File: src/rtl/tnn_pkg.sv
// Shared types and helpers for the ternary threshold neurons:
// weight codes, FSM state type, accumulator sizing and saturating add.
package tnn_pkg;

    localparam logic [1:0] W_ZERO = 2'b00;
    localparam logic [1:0] W_POS  = 2'b01;
    localparam logic [1:0] W_NEG  = 2'b10;

    typedef enum logic {
        ST_ACC  = 1'b0,
        ST_HOLD = 1'b1
    } state_t;

    // Result of a clamped addition: value is sign-extended to 32 bits.
    typedef struct packed {
        logic signed [31:0] value;
        logic               sat;
    } sat_res_t;

    // Signed width able to hold +/- max_beats*lanes*(2^in_w-1).
    function automatic int acc_width(input int in_w, input int lanes, input int max_beats);
        return $clog2(max_beats * lanes * ((1 << in_w) - 1) + 1) + 1;
    endfunction

    // a + b clamped to the signed range of 'width' bits; sat flags a clamp.
    function automatic sat_res_t sat_add(input logic signed [31:0] a,
                                         input logic signed [31:0] b,
                                         input int                 width);
        logic signed [32:0] raw;
        logic signed [32:0] hi;
        logic signed [32:0] lo;
        sat_res_t           res;
        raw       = 33'(a) + 33'(b);
        hi        = (33'sd1 <<< (width - 1)) - 33'sd1;
        lo        = -(33'sd1 <<< (width - 1));
        res.value = raw[31:0];
        res.sat   = 1'b0;
        if (raw > hi) begin
            res.value = hi[31:0];
            res.sat   = 1'b1;
        end else if (raw < lo) begin
            res.value = lo[31:0];
            res.sat   = 1'b1;
        end
        return res;
    endfunction

endpackage

File: src/rtl/tnn_seq_threshold_neuron_if.sv
// Input beat stream and decision stream of one sequential threshold neuron.
interface tnn_seq_threshold_neuron_if
    import tnn_pkg::*;
#(
    parameter int IN_W      = 2,
    parameter int LANES     = 1,
    parameter int MAX_BEATS = 8
);
    localparam int ACC_W = acc_width(IN_W, LANES, MAX_BEATS);

    logic                     in_valid;
    logic                     in_ready;
    logic [LANES*IN_W-1:0]    in_act;
    logic [2*LANES-1:0]       in_wgt;
    logic                     in_last;
    logic                     out_valid;
    logic                     out_ready;
    logic                     out_bit;
    logic signed [ACC_W-1:0]  out_sum;
    logic                     out_sat;

    // Producer of beats and consumer of decisions.
    modport master (
        output in_valid, in_act, in_wgt, in_last, out_ready,
        input  in_ready, out_valid, out_bit, out_sum, out_sat
    );

    // The neuron itself.
    modport slave (
        input  in_valid, in_act, in_wgt, in_last, out_ready,
        output in_ready, out_valid, out_bit, out_sum, out_sat
    );
endinterface

File: src/rtl/tnn_lane_sum.sv
// Combinational signed sum of LANES ternary-weighted unsigned activations.
module tnn_lane_sum
    import tnn_pkg::*;
#(
    parameter int IN_W  = 2,
    parameter int LANES = 1,
    parameter int SUM_W = acc_width(IN_W, LANES, 1)
) (
    input  logic [LANES*IN_W-1:0]   act,
    input  logic [2*LANES-1:0]      wgt,
    output logic signed [SUM_W-1:0] sum
);
    logic signed [SUM_W-1:0] term [LANES];

    generate
        for (genvar gi = 0; gi < LANES; gi++) begin : g_lane
            logic signed [SUM_W-1:0] mag;
            assign mag = SUM_W'({1'b0, act[gi*IN_W +: IN_W]});
            // Codes 00 and 11 both contribute nothing.
            assign term[gi] = (wgt[2*gi +: 2] == W_POS) ? mag :
                              (wgt[2*gi +: 2] == W_NEG) ? -mag : '0;
        end
    endgenerate

    // Adder tree kept as a simple chain; SUM_W already covers the worst case.
    always_comb begin
        sum = '0;
        for (int i = 0; i < LANES; i++) begin
            sum = sum + term[i];
        end
    end
endmodule

File: src/rtl/tnn_seq_threshold_neuron.sv
// Sequential ternary threshold neuron: accumulates weighted beats until
// in_last, then holds a (sum + BIAS) > 0 decision until it is consumed.
module tnn_seq_threshold_neuron
    import tnn_pkg::*;
#(
    parameter int IN_W      = 2,
    parameter int LANES     = 1,
    parameter int MAX_BEATS = 8,
    parameter int BIAS      = 0
) (
    input  logic                        clk,
    input  logic                        rst_n,
    tnn_seq_threshold_neuron_if.slave   bus
);
    localparam int ACC_W  = acc_width(IN_W, LANES, MAX_BEATS);
    localparam int LANE_W = acc_width(IN_W, LANES, 1);

    state_t                   state_reg;
    state_t                   state_next;
    logic                     out_valid_next;
    logic                     in_ready_reg;
    logic signed [ACC_W-1:0]  acc_reg;
    logic                     sat_reg;
    logic                     out_bit_reg;
    logic signed [ACC_W-1:0]  out_sum_reg;
    logic                     out_sat_reg;

    logic signed [LANE_W-1:0] lane_sum;
    sat_res_t                 acc_res;
    sat_res_t                 bias_res;
    logic signed [ACC_W-1:0]  acc_next;
    logic signed [ACC_W-1:0]  final_sum;
    logic                     beat_fire;
    logic                     out_fire;
    logic                     unused_hi;

    tnn_lane_sum #(
        .IN_W  (IN_W),
        .LANES (LANES),
        .SUM_W (LANE_W)
    ) u_lane_sum (
        .act (bus.in_act),
        .wgt (bus.in_wgt),
        .sum (lane_sum)
    );

    // in_ready_reg is only ever high in ACC, so it qualifies the beat alone.
    assign beat_fire = bus.in_valid && in_ready_reg;
    assign out_fire  = (state_reg == ST_HOLD) && bus.out_ready;

    assign acc_res   = sat_add(32'(acc_reg), 32'(lane_sum), ACC_W);
    assign acc_next  = acc_res.value[ACC_W-1:0];
    assign bias_res  = sat_add(32'(acc_next), BIAS, ACC_W);
    assign final_sum = bias_res.value[ACC_W-1:0];
    // Upper bits are pure sign extension after clamping; the bias clamp is
    // not an accumulator saturation and is not reported.
    assign unused_hi = &{1'b0, acc_res.value[31:ACC_W], bias_res.value[31:ACC_W], bias_res.sat};

    // FSM state register.
    always_ff @(posedge clk or negedge rst_n) begin
        if (!rst_n) state_reg <= ST_ACC;
        else        state_reg <= state_next;
    end

    // Next state and decision-valid output.
    always_comb begin
        state_next     = state_reg;
        out_valid_next = 1'b0;
        case (state_reg)
            ST_ACC: begin
                if (beat_fire && bus.in_last) state_next = ST_HOLD;
            end
            ST_HOLD: begin
                out_valid_next = 1'b1;
                if (bus.out_ready) state_next = ST_ACC;
            end
            default: state_next = ST_ACC;
        endcase
    end

    // Registered ready so it stays low while reset is asserted and rises
    // on the first edge after release; no bubble when leaving HOLD.
    always_ff @(posedge clk or negedge rst_n) begin
        if (!rst_n) in_ready_reg <= 1'b0;
        else        in_ready_reg <= (state_next == ST_ACC);
    end

    // Accumulator, sticky saturation and the held decision.
    always_ff @(posedge clk or negedge rst_n) begin
        if (!rst_n) begin
            acc_reg     <= '0;
            sat_reg     <= 1'b0;
            out_bit_reg <= 1'b0;
            out_sum_reg <= '0;
            out_sat_reg <= 1'b0;
        end else begin
            if (beat_fire) begin
                if (bus.in_last) begin
                    acc_reg     <= '0;
                    sat_reg     <= 1'b0;
                    out_sum_reg <= final_sum;
                    out_bit_reg <= !final_sum[ACC_W-1] && (final_sum != '0);
                    out_sat_reg <= sat_reg | acc_res.sat;
                end else begin
                    acc_reg     <= acc_next;
                    sat_reg     <= sat_reg | acc_res.sat;
                end
            end
            if (out_fire) out_sat_reg <= 1'b0;
        end
    end

    assign bus.in_ready  = in_ready_reg;
    assign bus.out_valid = out_valid_next;
    assign bus.out_bit   = out_bit_reg;
    assign bus.out_sum   = out_sum_reg;
    assign bus.out_sat   = out_sat_reg;
endmodule
File: src/flat_wrapper.sv
// flat-port wrapper written by rule: the top's interface ports become plain ports
module tnn_seq_threshold_neuron_flat import tnn_pkg::*;
#(
    parameter int IN_W      = 2,
    parameter int LANES     = 1,
    parameter int MAX_BEATS = 8,
    parameter int BIAS      = 0
)
  (clk, rst_n, bus_in_valid, bus_in_act, bus_in_wgt, bus_in_last, bus_out_ready, bus_in_ready, bus_out_valid, bus_out_bit, bus_out_sum, bus_out_sat);
  tnn_seq_threshold_neuron_if #(.IN_W(IN_W), .LANES(LANES), .MAX_BEATS(MAX_BEATS)) bus_i ();
  input  logic clk;
  input  logic rst_n;
  input wire logic [$bits(bus_i.in_valid)-1:0] bus_in_valid;
  input wire logic [$bits(bus_i.in_act)-1:0] bus_in_act;
  input wire logic [$bits(bus_i.in_wgt)-1:0] bus_in_wgt;
  input wire logic [$bits(bus_i.in_last)-1:0] bus_in_last;
  input wire logic [$bits(bus_i.out_ready)-1:0] bus_out_ready;
  output wire logic [$bits(bus_i.in_ready)-1:0] bus_in_ready;
  output wire logic [$bits(bus_i.out_valid)-1:0] bus_out_valid;
  output wire logic [$bits(bus_i.out_bit)-1:0] bus_out_bit;
  output wire logic [$bits(bus_i.out_sum)-1:0] bus_out_sum;
  output wire logic [$bits(bus_i.out_sat)-1:0] bus_out_sat;
  assign bus_i.in_valid = bus_in_valid;
  assign bus_i.in_act = bus_in_act;
  assign bus_i.in_wgt = bus_in_wgt;
  assign bus_i.in_last = bus_in_last;
  assign bus_i.out_ready = bus_out_ready;
  assign bus_in_ready = bus_i.in_ready;
  assign bus_out_valid = bus_i.out_valid;
  assign bus_out_bit = bus_i.out_bit;
  assign bus_out_sum = bus_i.out_sum;
  assign bus_out_sat = bus_i.out_sat;
  tnn_seq_threshold_neuron #(.IN_W(IN_W), .LANES(LANES), .MAX_BEATS(MAX_BEATS), .BIAS(BIAS)) u_core (.clk(clk), .rst_n(rst_n), .bus(bus_i));
endmodule
File: config.mk
export PLATFORM = ihp-sg13g2
export DESIGN_NAME = tnn_seq_threshold_neuron_flat
export DESIGN_NICKNAME = d
export VERILOG_FILES = /design/src/rtl/tnn_pkg.sv /design/src/rtl/tnn_seq_threshold_neuron_if.sv /design/src/rtl/tnn_lane_sum.sv /design/src/rtl/tnn_seq_threshold_neuron.sv /design/src/flat_wrapper.sv
export SDC_FILE = /design/constraint.sdc
export NUM_CORES = 1
export LEC_CHECK = 0
export ABC_AREA = 1
export BUFFER_PORTS_ARGS = -buffer_cell sg13g2_buf_2
export CAP_MARGIN = 40
export CORE_AREA = 17 17 80 83
export CTS_CLUSTER_SIZE = 7
export DETAILED_ROUTE_END_ITERATION = 10
export DIE_AREA = 0 0 97 100
export MAX_ROUTING_LAYER = Metal4
export PLACE_DENSITY = 0.69
export SYNTH_ARGS = -nofsm -noshare
export SYNTH_HDL_FRONTEND = slang
export SYNTH_HIERARCHICAL = 1
export SYNTH_SLANG_ARGS = --single-unit
File: constraint.sdc
create_clock -name clk -period 1.8 [get_ports clk]
set_clock_uncertainty 0.05 [all_clocks]
set_input_delay 0.36 -clock clk [delete_from_list [all_inputs] [get_ports clk]]
set_output_delay 0.36 -clock clk [all_outputs]
set_load 0.01 [all_outputs]
---- Word level (Yosys, flattened, before mapping) ----
Index checks and enable logic that the tools add are counted.
storage, ports and cells
  input port bits ......................... 9
  output and inout bits ................... 10
  word-level logic and storage cells ...... 43
  register bits after elaboration ......... 17
operators by class
  bitwise logic cells ..................... 3
  mux-type cells .......................... 15
  add/sub/neg operators ................... 2
  reduce and logical (&&, ||, !) cells .... 10
  equality and inequality tests ........... 2
  magnitude comparators ................... 4
operator list
  operator                                                              count
  7-bit two-way mux                                                     4
  6-bit by 3-bit adder with 7-bit output                                1
  7-bit by 6-bit > comparator with 1-bit output, second input constant  1
  7-bit by 6-bit < comparator with 1-bit output, second input constant  1
  1-bit two-way mux                                                     7
  6-bit > comparator, second input constant                             1
  6-bit < comparator, second input constant                             1
  3-bit two-way mux                                                     2
  6-bit two-way mux                                                     1
  6-bit nonzero test                                                    1
  1-bit logical AND                                                     4
  2-bit AND reduction                                                   2
  2-bit nonzero test                                                    2
  2-bit negator with 3-bit output                                       1
  2-bit by 1-bit == test with 1-bit output, second input constant       1
  2-bit == test, second input constant                                  1
  1-bit inverter                                                        2
  1-bit case mux with 2 select lines                                    1
  1-bit logical NOT                                                     1
  1-bit OR                                                              1

---- Longest topological paths before layout ----
Gate-level depths: netlist (run 1).
  word-level depth ........................ 12
  mapped depth ............................ 16
  depth with buffers taken out ............ 15

---- Hierarchy ----
Netlist (run 1), hierarchy kept.
by module, submodules not included
  module                    sequential area each (sq um)  cells each  times used  area each (sq um)
  tnn_seq_threshold_neuron  832.8                         106         1           1701.9
  tnn_lane_sum              0.0                           12          1           105.2

---- Worst setup path before layout (run 1) ----
Ideal clock, no wire load.
  path type ............................... input -> register
  start point ............................. input port bus_in_wgt[0]
  end point ............................... register u_core.acc_reg[2]
  data arrival time ....................... 1.380 ns
  slack ................................... 0.242 ns
  path buffers ............................ 1
  cell stages on the path ................. 15
  data required time ...................... 1.621 ns
  library setup time ...................... 0.129 ns
  cell sequence ........................... inv_4 -> nand2_2 -> nor2_2 -> nand2_2 -> nand2_2 -> nor2_1 -> o21ai_1 -> nand2_1 -> nand2_2 -> nand3_1 -> nand3_1 -> buf_8 -> a21o_1 -> nand2_1 -> o21ai_1
between the ends
  word-level cells in the longest chain between the ends .. 8
RTL lines
  what                                           RTL line                         RTL
  start: declaration                             flat_wrapper.sv:15               input wire logic [$bits(bus_i.in_wgt)-1:0] bus_in_wgt;
  2-bit == test                                  tnn_lane_sum.sv:21               (wgt[2*gi +: 2] == W_NEG) ? -mag : '0;
  3-bit two-way mux                              tnn_lane_sum.sv:21
  3-bit two-way mux (*)                          tnn_lane_sum.sv:20               assign term[gi] = (wgt[2*gi +: 2] == W_POS) ? mag :
  via u_core.lane_sum[2]                         tnn_seq_threshold_neuron.sv:28   logic signed [LANE_W-1:0] lane_sum;
  6-bit by 3-bit adder with 7-bit output (*)     tnn_pkg.sv:33                    raw = 33'(a) + 33'(b);
  7-bit by 6-bit < comparator with 1-bit output  tnn_pkg.sv:41                    end else if (raw < lo) begin
  7-bit two-way mux                              tnn_pkg.sv:41
  7-bit two-way mux (*)                          tnn_pkg.sv:38                    if (raw > hi) begin
  6-bit two-way mux (*)                          tnn_seq_threshold_neuron.sv:98   if (bus.in_last) begin
  end signal: assignment                         tnn_seq_threshold_neuron.sv:105  acc_reg <= acc_next;
  end: declaration                               tnn_seq_threshold_neuron.sv:22   logic signed [ACC_W-1:0] acc_reg;
The timed path passes the listed nets; every way through them passes the cells marked *.
A chain may end at the register's enable or synchronous reset.

---- Worst setup path in the final report (run 1) ----
  start point ............................. input port bus_in_wgt[0]
  end point ............................... register u_core.sat_reg
between the ends
  word-level cells in the longest chain between the ends .. 9
RTL lines
  what                                           RTL line                         RTL
  2-bit == test                                  tnn_lane_sum.sv:21
  3-bit two-way mux                              tnn_lane_sum.sv:21
  3-bit two-way mux (*)                          tnn_lane_sum.sv:20
  via u_core.lane_sum[2]                         tnn_seq_threshold_neuron.sv:28
  6-bit by 3-bit adder with 7-bit output (*)     tnn_pkg.sv:33
  7-bit by 6-bit < comparator with 1-bit output  tnn_pkg.sv:41
  7-bit two-way mux                              tnn_pkg.sv:41
  7-bit two-way mux (*)                          tnn_pkg.sv:38
  1-bit OR (*)                                   tnn_seq_threshold_neuron.sv:106  sat_reg <= sat_reg | acc_res.sat;
  1-bit two-way mux (*)                          tnn_seq_threshold_neuron.sv:98
  end signal: assignment                         tnn_seq_threshold_neuron.sv:106
  end: declaration                               tnn_seq_threshold_neuron.sv:23   logic sat_reg;
Marks and branches as above.

==> results of run 1 <==
worst register-to-register path, delay by kind of cell, from the launching register on:
kind | cells | stage delay, ns
flops | 1 | 0.22
simple gates | 6 | 0.47
compound gates | 3 | 0.31
buf+inv | 1 | 0.10
cell type report:
| class | instances | share of cell area (%) |
|---|---|---|
| Inverter | 17 | 4.80 |
| Sequential cell | 17 | 40.8 |
| Multi-Input combinational cell | 82 | 39.6 |
| Clock buffer | 5 | 2.22 |
| Clock inverter | 3 | 0.801 |
| Timing Repair Buffer | 28 | 11.7 |
per-layer routing:
| metal | track usage, % | up-vias |
|---|---|---|
| Metal5 | - | - |
| Metal4 | 0 | 0 |
| Metal3 | 7.22 | 6 |
| Metal2 | 13.6 | 386 |
| Metal1 | - | 461 |
path summary, 6_finish.rpt:
path / to / cells after the start
setup / recovery: u_core/sat_reg$_DFFE_PN0P_ / 14
hold / removal: u_core/bus.out_sum[5]$_DFFE_PN0P_ / 2
setup reg to reg: u_core/sat_reg$_DFFE_PN0P_ / 10
hold reg to reg: u_core/bus.out_sum[5]$_DFFE_PN0P_ / 2
max in group asynchronous: u_core/bus.out_sat$_DFFE_PN0P_ / 2
min in group asynchronous: u_core/bus.out_sum[1]$_DFFE_PN0P_ / 1
power groups by stage:
stage	registers (mW)	clock network, mW	logic (mW)
2_1_floorplan	0.829	0	0.297
3_3_place_gp	0.815	0	0.464
3_5_place_dp	0.821	0	0.473
4_1_cts	0.814	0.148	0.480
5_1_grt	0.829	0.164	0.537
6_report	0.813	0.145	0.475
through the flow:
step                      hold WS, ns  worst slack (ns)  cell area (sq um)  utilization (%)
after floorplan                 0.230             0.242               1810                -
after global routing            0.284             0.104               2040             54.0
final                           0.257             0.232               2040             54.0
after CTS                       0.253             0.239               2040             54.0
after detailed placement        0.231            0.0531               1980             52.4
after global placement          0.232             0.103               1980             52.4
cell families after synthesis:
| group | after synthesis |
|---|---|
| flip-flops | 17 |
| XOR/XNOR | 7 |
| AND/OR/NAND/NOR | 45 |
| buffers and inverters | 19 |
| AO/OA/AOI/OAI | 26 |
| multiplexers | 4 |
placed cells by master, fill, tap and decap left out, types with 2 or more instances in the layout:
| cell | synthesis | layout |
|---|---|---|
| o21ai_1 | 15 | 15 |
| nand3_1 | 6 | 6 |
| a21o_1 | 5 | 5 |
| nand2_1 | 22 | 22 |
| xor2_1 | 6 | 6 |
| nor2b_1 | 2 | 2 |
| mux2_1 | 4 | 4 |
| buf_1 | 0 | 8 |
| a21oi_2 | 2 | 2 |
| dfrbpq_1 | 17 | 17 |
| inv_1 | 16 | 19 |
| nand2_2 | 5 | 5 |
| nor2_1 | 8 | 8 |
| buf_2 | 0 | 25 |
| a21oi_1 | 4 | 4 |
==> flow_summary.json, run 1 <==
{
  "worst_path_max_delay_cell": "xor2_1",
  "cts_root_buf": "buf_2",
  "min_from": "u_core/bus.out_sum[5]$_DFFE_PN0P_",
  "ys_seq_area_share_pct": 46.1,
  "final_nets": 160,
  "synth-xor-area-share_pct": 5.62,
  "grt_max_degree": 9,
  "io_pins": 19,
  "tapCellCount": 0,
  "drt-metal2-wl_microns": 1730,
  "rsz0062_at_grt": "no",
  "r2r-start": "u_core/acc_reg[0]$_DFFE_PN0P_",
  "fmax_mhz": 638,
  "synth.top_cell.area_share_pct": 46.1,
  "register_area_sq_um": 833,
  "area_growth_pct": 12.9,
  "postCtsSetupBuffers": 0,
  "die_h_microns": 100,
  "multi_input_area_sq_um": 807,
  "cts_buffers": 5,
  "critPathMaxStageDelay_ns": 0.17,
  "netlist_top_cells_area": "dfrbpq_1 (46%), nand2_1 (8.8%), o21ai_1 (7.5%), inv_1 (4.8%), xor2_1 (4.8%)",
  "postRouteAntennaNets": 0,
  "yosys-mux-area-fraction_pct": 4.02,
  "synth_most_common_cell": "nand2_1",
  "vias": 853,
  "drv_fanout": 0,
  "synth_comb_area_leader": "simple AND/OR/NAND/NOR gates",
  "antenna_found_initial": 0,
  "syn_area_per_cell_sq_um": 15.3,
  "synth_compound_area_share_pct": 14.7,
  "grt_pass1_wl_microns": 5140,
  "cts_tree": "done",
  "syn_nets": 127,
  "synth_area_sq_um": 1810,
  "netlist_instances": 118,
  "slew_viol_final": 0,
  "crit_buf_inv": 4,
  "p_leak_nw": 117,
  "drv_cap": 0,
  "dp_cells": 144,
  "powerDensity_nw_per_um2": 703,
  "critPathLaunchType": "primary input",
  "cts_hold_buf": 0,
  "hp-class": "register to register",
  "avgViaCountPerCell": 5.61,
  "rows": 16,
  "crit_arrival_ns": 1.57,
  "crit_fanout": 7,
  "reg2reg_slack_ns": 0.52,
  "drt_iter0_drc": 48,
  "drive_above_1_share_pct": 22.4,
  "yosys_most_used_dff": "dfrbpq_1",
  "wl_metal4_microns": 11,
  "cp-startpoint": "bus_in_wgt[0]",
  "power_frac_comb_pct": 33.2,
  "synth_seq_cells": 17,
  "worstMarginPinSlew_ns": 0.256,
  "die_area_sq_um": 9700,
  "die_w_microns": 97,
  "port_buffers": 18,
  "period_share_pct": 87.1,
  "total_power_mw": 1.43,
  "core_area_sq_um": 3770,
  "hold_viol": 0,
  "clock_latency_ns": 0.19,
  "swShare_pct": 28.6,
  "gr-total-overflow": 0,
  "max-slew-margin-rel_pct": 89.8,
  "p_clk_share_pct": 10.1,
  "cts_buffer_depth": 2,
  "intPower_mw": 1.02,
  "num_antenna_cells": 0,
  "start_util_pct": 47.9,
  "yosys.area.top_type": "dfrbpq_1",
  "final_cells": 152,
  "drc": 0,
  "ir_drop_v": 0.00578,
  "synth_simple_gate_area_share_pct": 20.4,
  "fillers": 223,
  "synth_cell_types": 19,
  "path_class": "primary input to register",
  "wl_per_cell_microns": 20.2,
  "path_cells": "buf_2 -> inv_4 -> nand2_2 -> nor2_2 -> buf_2 -> xor2_1 -> nand2_1 -> nand2_2 -> nand3_1 -> buf_1 -> a21oi_2 -> nand3b_1 -> nand2_1 -> o21ai_1",
  "ys_warn_count": 5,
  "dr.pass1.iters": 4,
  "fin_setup_tns_ns": 0,
  "setup_viol": 0,
  "clkSinkCount": 17,
  "endpoint_kind": "register",
  "netlist_top_cells_count": "nand2_1 (22), dfrbpq_1 (17), inv_1 (16)",
  "grt_pass1_vias": 892,
  "cts_resized": 0,
  "globalplace.congestion": 0.611,
  "hpwl_microns": 2470,
  "cts_max_level": 2,
  "drt-total-wl_microns": 3060,
  "path_clk_slew_ns": 0.05,
  "p_switching_mw": 0.410,
  "post-route-min-period_ns": 1.57,
  "highest_layer": "Metal4",
  "dr_wl_metal3_microns": 1320,
  "grt_use_total_pct": 6.98,
  "power_frac_seq_pct": 56.7,
  "status": "finished, final reports clean",
  "crit_required_ns": 1.81,
  "critPathTopFamily": "simple AND/OR/NAND/NOR gates"
}
No activity file was read; power rests on OpenSTA's default activity.
==> run 2, diff against run 1 <==
--- a/config.mk
+++ b/config.mk
@@ -5,15 +5,14 @@
 export SDC_FILE = /design/constraint.sdc
 export NUM_CORES = 1
 export LEC_CHECK = 0
-export ABC_AREA = 1
 export BUFFER_PORTS_ARGS = -buffer_cell sg13g2_buf_2
 export CAP_MARGIN = 40
-export CORE_AREA = 17 17 80 83
+export CORE_MARGIN = 17
+export CORE_UTILIZATION = 49
 export CTS_CLUSTER_SIZE = 7
 export DETAILED_ROUTE_END_ITERATION = 10
-export DIE_AREA = 0 0 97 100
 export MAX_ROUTING_LAYER = Metal4
-export PLACE_DENSITY = 0.69
+export PLACE_DENSITY = 0.71
 export SYNTH_ARGS = -nofsm -noshare
 export SYNTH_HDL_FRONTEND = slang
 export SYNTH_HIERARCHICAL = 1
==> run 2 against run 1 <==
Net effect: cell count rose by 16%; design area rose by 12%; hold slack got worse by 0.018 ns; power fell by 20%; sequential cell count did not move; non-clock buffer count rose by 5; sequential share of layout area fell by 4.2 points; wire length rose by 29%.
==> flow_summary.json, run 2 <==
{
  "cp-startpoint": "bus_in_wgt[0]",
  "intPower_mw": 0.831,
  "multi_input_area_sq_um": 1040,
  "p_leak_nw": 105,
  "crit_arrival_ns": 1.67,
  "register_area_sq_um": 833,
  "syn_area_per_cell_sq_um": 14.1,
  "die_h_microns": 97.9,
  "synth_most_common_cell": "o21ai_1",
  "powerDensity_nw_per_um2": 504,
  "clkSinkCount": 17,
  "drv_cap": 0,
  "setup_ws_ns": 0.150,
  "antenna_found_initial": 0,
  "synth_seq_cells": 17,
  "total_power_mw": 1.15,
  "ir_drop_v": 0.00462,
  "yosys_most_used_dff": "dfrbpq_1",
  "grt_pass1_wl_microns": 6360,
  "path_clk_slew_ns": 0.06,
  "ys_seq_area_share_pct": 41.7,
  "highest_layer": "Metal4",
  "pre_cts_slack_ns": -0.0688,
  "avgViaCountPerCell": 6.49,
  "worstMarginPinSlew_ns": 0.228,
  "globalplace.congestion": 0.585,
  "cts_max_level": 2,
  "cts_tree": "done",
  "grt_use_total_pct": 8.49,
  "hold_viol": 0,
  "gr-total-overflow": 0,
  "fmax_mhz": 606,
  "drt_iter0_drc": 63,
  "postCtsSetupBuffers": 0,
  "max-slew-margin-rel_pct": 90.9,
  "ys_warn_count": 5,
  "min_path_cells": 2,
  "final_cells": 177,
  "synth.top_cell.area_share_pct": 41.7,
  "yosys.area.top_type": "dfrbpq_1",
  "cts_buffer_depth": 2,
  "fin_setup_tns_ns": 0,
  "p_clk_share_pct": 12.8,
  "fillers": 224,
  "syn_nets": 151,
  "area_growth_pct": 13.9,
  "post-route-min-period_ns": 1.65,
  "port_buffers": 18,
  "hp-class": "register to register",
  "endpoint_kind": "register",
  "vias": 1148,
  "dr.pass1.iters": 4,
  "wl_per_cell_microns": 22.3,
  "core_area_sq_um": 3830,
  "final_cell_mix": "buf_2 (25), o21ai_1 (18), dfrbpq_1 (17)",
  "die_w_microns": 97.9,
  "io_pins": 19,
  "postRouteAntennaNets": 0,
  "path_class": "primary input to register",
  "rows": 16,
  "tapCellCount": 0,
  "crit_fanout": 8,
  "clock_latency_ns": 0.19,
  "period_share_pct": 91.6,
  "drt-metal2-wl_microns": 2240,
  "crit_required_ns": 1.82,
  "die_area_sq_um": 9570,
  "min_from": "u_core/bus.out_sum[0]$_DFFE_PN0P_",
  "slew_viol_final": 0,
  "drv_fanout": 0,
  "power_frac_seq_pct": 59.6,
  "p_switching_mw": 0.315,
  "final_common_cell": "buf_2",
  "critPathLaunchType": "primary input",
  "cts_buffers": 5,
  "r2r-start": "u_core/acc_reg[1]$_DFFE_PN0P_",
  "start_util_pct": 52.1,
  "drc": 0,
  "rsz0062_at_grt": "no",
  "synth_area_sq_um": 2000,
  "final_nets": 185,
  "netlist_instances": 142,
  "swShare_pct": 27.5,
  "hpwl_microns": 3170,
  "drive_above_1_share_pct": 15.8,
  "cts_root_buf": "buf_2",
  "grt_pass1_vias": 1085,
  "synth_cell_types": 26,
  "dp_cells": 169,
  "dr_wl_metal3_microns": 1540,
  "setup_viol": 0,
  "wl_metal4_microns": 170,
  "status": "finished, final reports clean",
  "grt_max_degree": 9,
  "netlist_top_cells_area": "dfrbpq_1 (42%), o21ai_1 (8.2%), a21oi_1 (5.9%), nand2_1 (5.4%), nor2_1 (4.4%)",
  "drt-total-wl_microns": 3950,
  "num_antenna_cells": 0,
  "reg2reg_depth": 7,
  "fin_util_pct": 59.4,
  "netlist_top_cells_count": "o21ai_1 (18), dfrbpq_1 (17), nand2_1 (15)",
  "power_frac_comb_pct": 27.7
}
[run 2: cell types whose count changed in the layout (fill, tap and decap cells not counted), moves of 4 or more]
cell,before,now
nand2_1,22,15
a221oi_1,0,4
nor3_1,0,8
buf_1,8,12
inv_1,19,13
mux2_1,4,0
nand2b_1,0,6
nor2_1,8,12
and2_1,0,5
a21oi_1,4,13
nand2_2,5,0
[run 2: kinds of logic (layout without fill, tap and decap cells)]
family,Yosys count,after routing,synth area share [%]
simple gates,62,62,27.3
compound gates,41,41,20.5
flops,17,17,41.7
buf+inv,16,51,6.09
xor+xnor,6,6,4.36
[run 2: final cells by class]
cell class	count	share of cell area, %
Multi-Input combinational cell	109	45.9
Inverter	10	2.39
Sequential cell	17	36.6
Clock inverter	3	0.718
Clock buffer	5	1.99
Timing Repair Buffer	33	12.4
[run 2: worst paths after layout]
check / endpoint / slack (ns)
setup / recovery: u_core/acc_reg[2]$_DFFE_PN0P_ / 0.15
hold / removal: u_core/bus.out_sum[0]$_DFFE_PN0P_ / 0.24
setup reg to reg: u_core/acc_reg[2]$_DFFE_PN0P_ / 0.44
hold reg to reg: u_core/bus.out_sum[0]$_DFFE_PN0P_ / 0.24
max in group asynchronous: u_core/acc_reg[0]$_DFFE_PN0P_ / 1.09
min in group asynchronous: u_core/acc_reg[2]$_DFFE_PN0P_ / 0.31
[run 2: stage by stage]
stage | area, sq um | hold WS, ns
floorplan | 2000 | 0.212
global placement | 2210 | 0.221
detailed placement | 2210 | 0.226
CTS | 2270 | 0.241
global route | 2280 | 0.251
finish | 2280 | 0.238
[run 2: power by group through the flow]
| stage | registers [mW] | logic [mW] | clock network, mW |
|---|---|---|---|
| final | 0.683 | 0.317 | 0.146 |
| after global routing | 0.692 | 0.356 | 0.164 |
| after CTS | 0.683 | 0.316 | 0.151 |
| after detailed placement | 0.692 | 0.314 | 0 |
| after global placement | 0.689 | 0.303 | 0 |
| after floorplan | 0.692 | 0.194 | 0 |
[run 2: layer usage]
| layer | global-route usage (%) | vias to the layer above |
|---|---|---|
| Metal4 | 0 | 0 |
| Metal1 | - | 572 |
| Metal3 | 8.55 | 45 |
| Metal2 | 16.9 | 531 |
| Metal5 | - | - |
[run 2: timing repair]
action | 4_1_cts | 5_1_grt
resized for setup | 0 | 1
setup endpoints to repair | 0 | 1
hold buffers | 0 | 0
[run 2: worst max-delay path: stages]
cell and delay, ns:
buf_2 0.07, nand2b_2 0.12, o21ai_1 0.18, a22oi_1 0.17
o21ai_1 0.15, buf_2 0.15, nor2_1 0.05, or2_1 0.11
a221oi_1 0.19, o21ai_1 0.11
==> run 3, diff against run 2 <==
==> constraint.sdc (replaced) <==
create_clock -name clk -period 2.05 [get_ports clk]
set_clock_uncertainty 0.05 [all_clocks]
set_input_delay 0.41 -clock clk [delete_from_list [all_inputs] [get_ports clk]]
set_output_delay 0.41 -clock clk [all_outputs]
set_load 0.005 [all_outputs]
==> run 3 against run 2 <==
Net effect: utilization shrank 0.57 points; sequential cell count stayed put; critical path depth shrank 1; non-clock buffer count is 2 lower; via count decreased by 9.0%; combinational power fell by 16%; clock power decreased by 15%; die area unchanged; sequential share of layout area rose by 0.35 points; sequential power is 13% lower; global-route usage is 0.19 points lower.
==> flow_summary.json, run 3 (synthesis results as in run 2) <==
{
  "fin_area_sq_um": 2250,
  "drc": 0,
  "crit_required_ns": 2.05,
  "crit_fanout": 7,
  "path_class": "primary input to register",
  "area_growth_pct": 12.8,
  "cts_buffer_depth": 2,
  "p_switching_mw": 0.257,
  "postCtsSetupBuffers": 0,
  "swShare_pct": 26.1,
  "wl_per_cell_microns": 21.4,
  "globalplace.congestion": 0.578,
  "crit_arrival_ns": 1.79,
  "powerDensity_nw_per_um2": 438,
  "die_w_microns": 97.9,
  "total_power_mw": 0.986,
  "multi_input_area_sq_um": 1040,
  "setup_viol": 0,
  "grt_pass1_wl_microns": 6300,
  "reg2reg_slack_ns": 0.66,
  "num_antenna_cells": 0,
  "power_frac_seq_pct": 60.5,
  "tapCellCount": 0,
  "cts_buffers": 5,
  "status": "finished, final reports clean",
  "cts_root_buf": "buf_2",
  "power_frac_comb_pct": 27.0,
  "intPower_mw": 0.729,
  "min_from": "u_core/bus.out_sum[0]$_DFFE_PN0P_",
  "fillers": 219,
  "core_area_sq_um": 3830,
  "r2r-start": "u_core/acc_reg[1]$_DFFE_PN0P_",
  "max-slew-margin-rel_pct": 89.8,
  "fmax_mhz": 561,
  "path_clk_slew_ns": 0.05,
  "ir_drop_v": 0.00346,
  "rows": 16,
  "grt_use_total_pct": 8.31,
  "worstMarginPinSlew_ns": 0.256,
  "endpoint_kind": "register",
  "p_clk_share_pct": 12.5,
  "post-route-min-period_ns": 1.78,
  "grt_pass1_vias": 1114,
  "cts_hold_buf": 0,
  "antenna_found_initial": 0,
  "gr-total-overflow": 0,
  "critPathLaunchType": "primary input",
  "slew_viol_final": 0,
  "clock_latency_ns": 0.18,
  "reg2reg_depth": 7,
  "start_util_pct": 52.1,
  "final_nets": 183,
  "rsz0062_at_grt": "no",
  "io_pins": 19,
  "drt-total-wl_microns": 3740,
  "grt_max_degree": 9,
  "hold_viol": 0,
  "dpl_cell_area_sq_um": 2190,
  "final_cell_mix": "buf_2 (25), o21ai_1 (18), dfrbpq_1 (17)",
  "p_leak_nw": 107,
  "postRouteAntennaNets": 0,
  "final_common_cell": "buf_2",
  "register_area_sq_um": 833,
  "clkSinkCount": 17,
  "cts_resized": 0,
  "dr.pass1.iters": 4,
  "drv_cap": 0,
  "period_share_pct": 87.0,
  "drv_fanout": 0,
  "cts_max_level": 2,
  "avgViaCountPerCell": 5.97,
  "die_h_microns": 97.9,
  "fin_setup_tns_ns": 0,
  "vias": 1045,
  "hpwl_microns": 3020,
  "hold-path-endpoint": "u_core/bus.out_sum[0]$_DFFE_PN0P_",
  "die_area_sq_um": 9570,
  "drive_above_1_share_pct": 15.4,
  "min_path_cells": 2,
  "cts_tree": "done",
  "port_buffers": 18,
  "r2r_end": "u_core/bus.out_bit$_DFFE_PN0P_",
  "hp-class": "register to register",
  "drt_iter0_drc": 49
}
==> run 3: through the flow <==
step	worst slack, ns	util [%]	hold slack, ns	instances
after floorplan	0.327	-	0.212	142
after global placement	0.167	57.2	0.223	167
after detailed placement	0.0981	57.2	0.233	167
after CTS	0.282	58.8	0.248	175
after global routing	0.144	58.8	0.266	175
final	0.266	58.8	0.246	175
==> run 3: power groups by stage <==
stage	clock (mW)	combinational, mW	sequential, mW
after floorplan	0	0.171	0.597
after global placement	0	0.259	0.600
after detailed placement	0	0.267	0.605
after CTS	0.128	0.268	0.597
after global routing	0.142	0.301	0.605
final	0.124	0.266	0.597
==> run 3: metal layers <==
| layer | up-vias | global-route usage, % | wire length (microns) |
|---|---|---|---|
| Metal1 | 566 | - | - |
| Metal2 | 456 | 15.7 | 2130 |
| Metal3 | 23 | 9.02 | 1540 |
| Metal4 | 0 | 0 | 73 |
| Metal5 | - | - | 0 |
==> run 3: critical path, stage by stage <==
cell and delay (ns):
buf_2 0.06, nand2b_2 0.11, o21ai_1 0.23, a22oi_1 0.19, nor3_2 0.24, and4_1 0.27, nand2b_1 0.11, a21oi_1 0.08
a21oi_1 0.07
==> run 3: how the worst max path moves through the flow <==
stage / from / endpoint / slack, ns
2_1_floorplan: bus_in_wgt[0] / u_core/bus.out_bit$_DFFE_PN0P_ / 0.33
3_3_place_gp: bus_in_wgt[0] / u_core/bus.out_sat$_DFFE_PN0P_ / 0.17
3_5_place_dp: bus_in_wgt[0] / u_core/acc_reg[3]$_DFFE_PN0P_ / 0.1
4_1_cts: bus_in_wgt[0] / u_core/acc_reg[3]$_DFFE_PN0P_ / 0.28
5_1_grt: bus_in_wgt[0] / u_core/acc_reg[3]$_DFFE_PN0P_ / 0.14
6_report: bus_in_wgt[0] / u_core/sat_reg$_DFFE_PN0P_ / 0.27
==> run 3: cell type report <==
type	instances	area share [%]
multi-input cells	109	46.3
flip-flops and latches	17	37.0
repair buffers	31	11.6
inverters	10	2.42
clock buffers	5	2.01
clock inverters	3	0.725
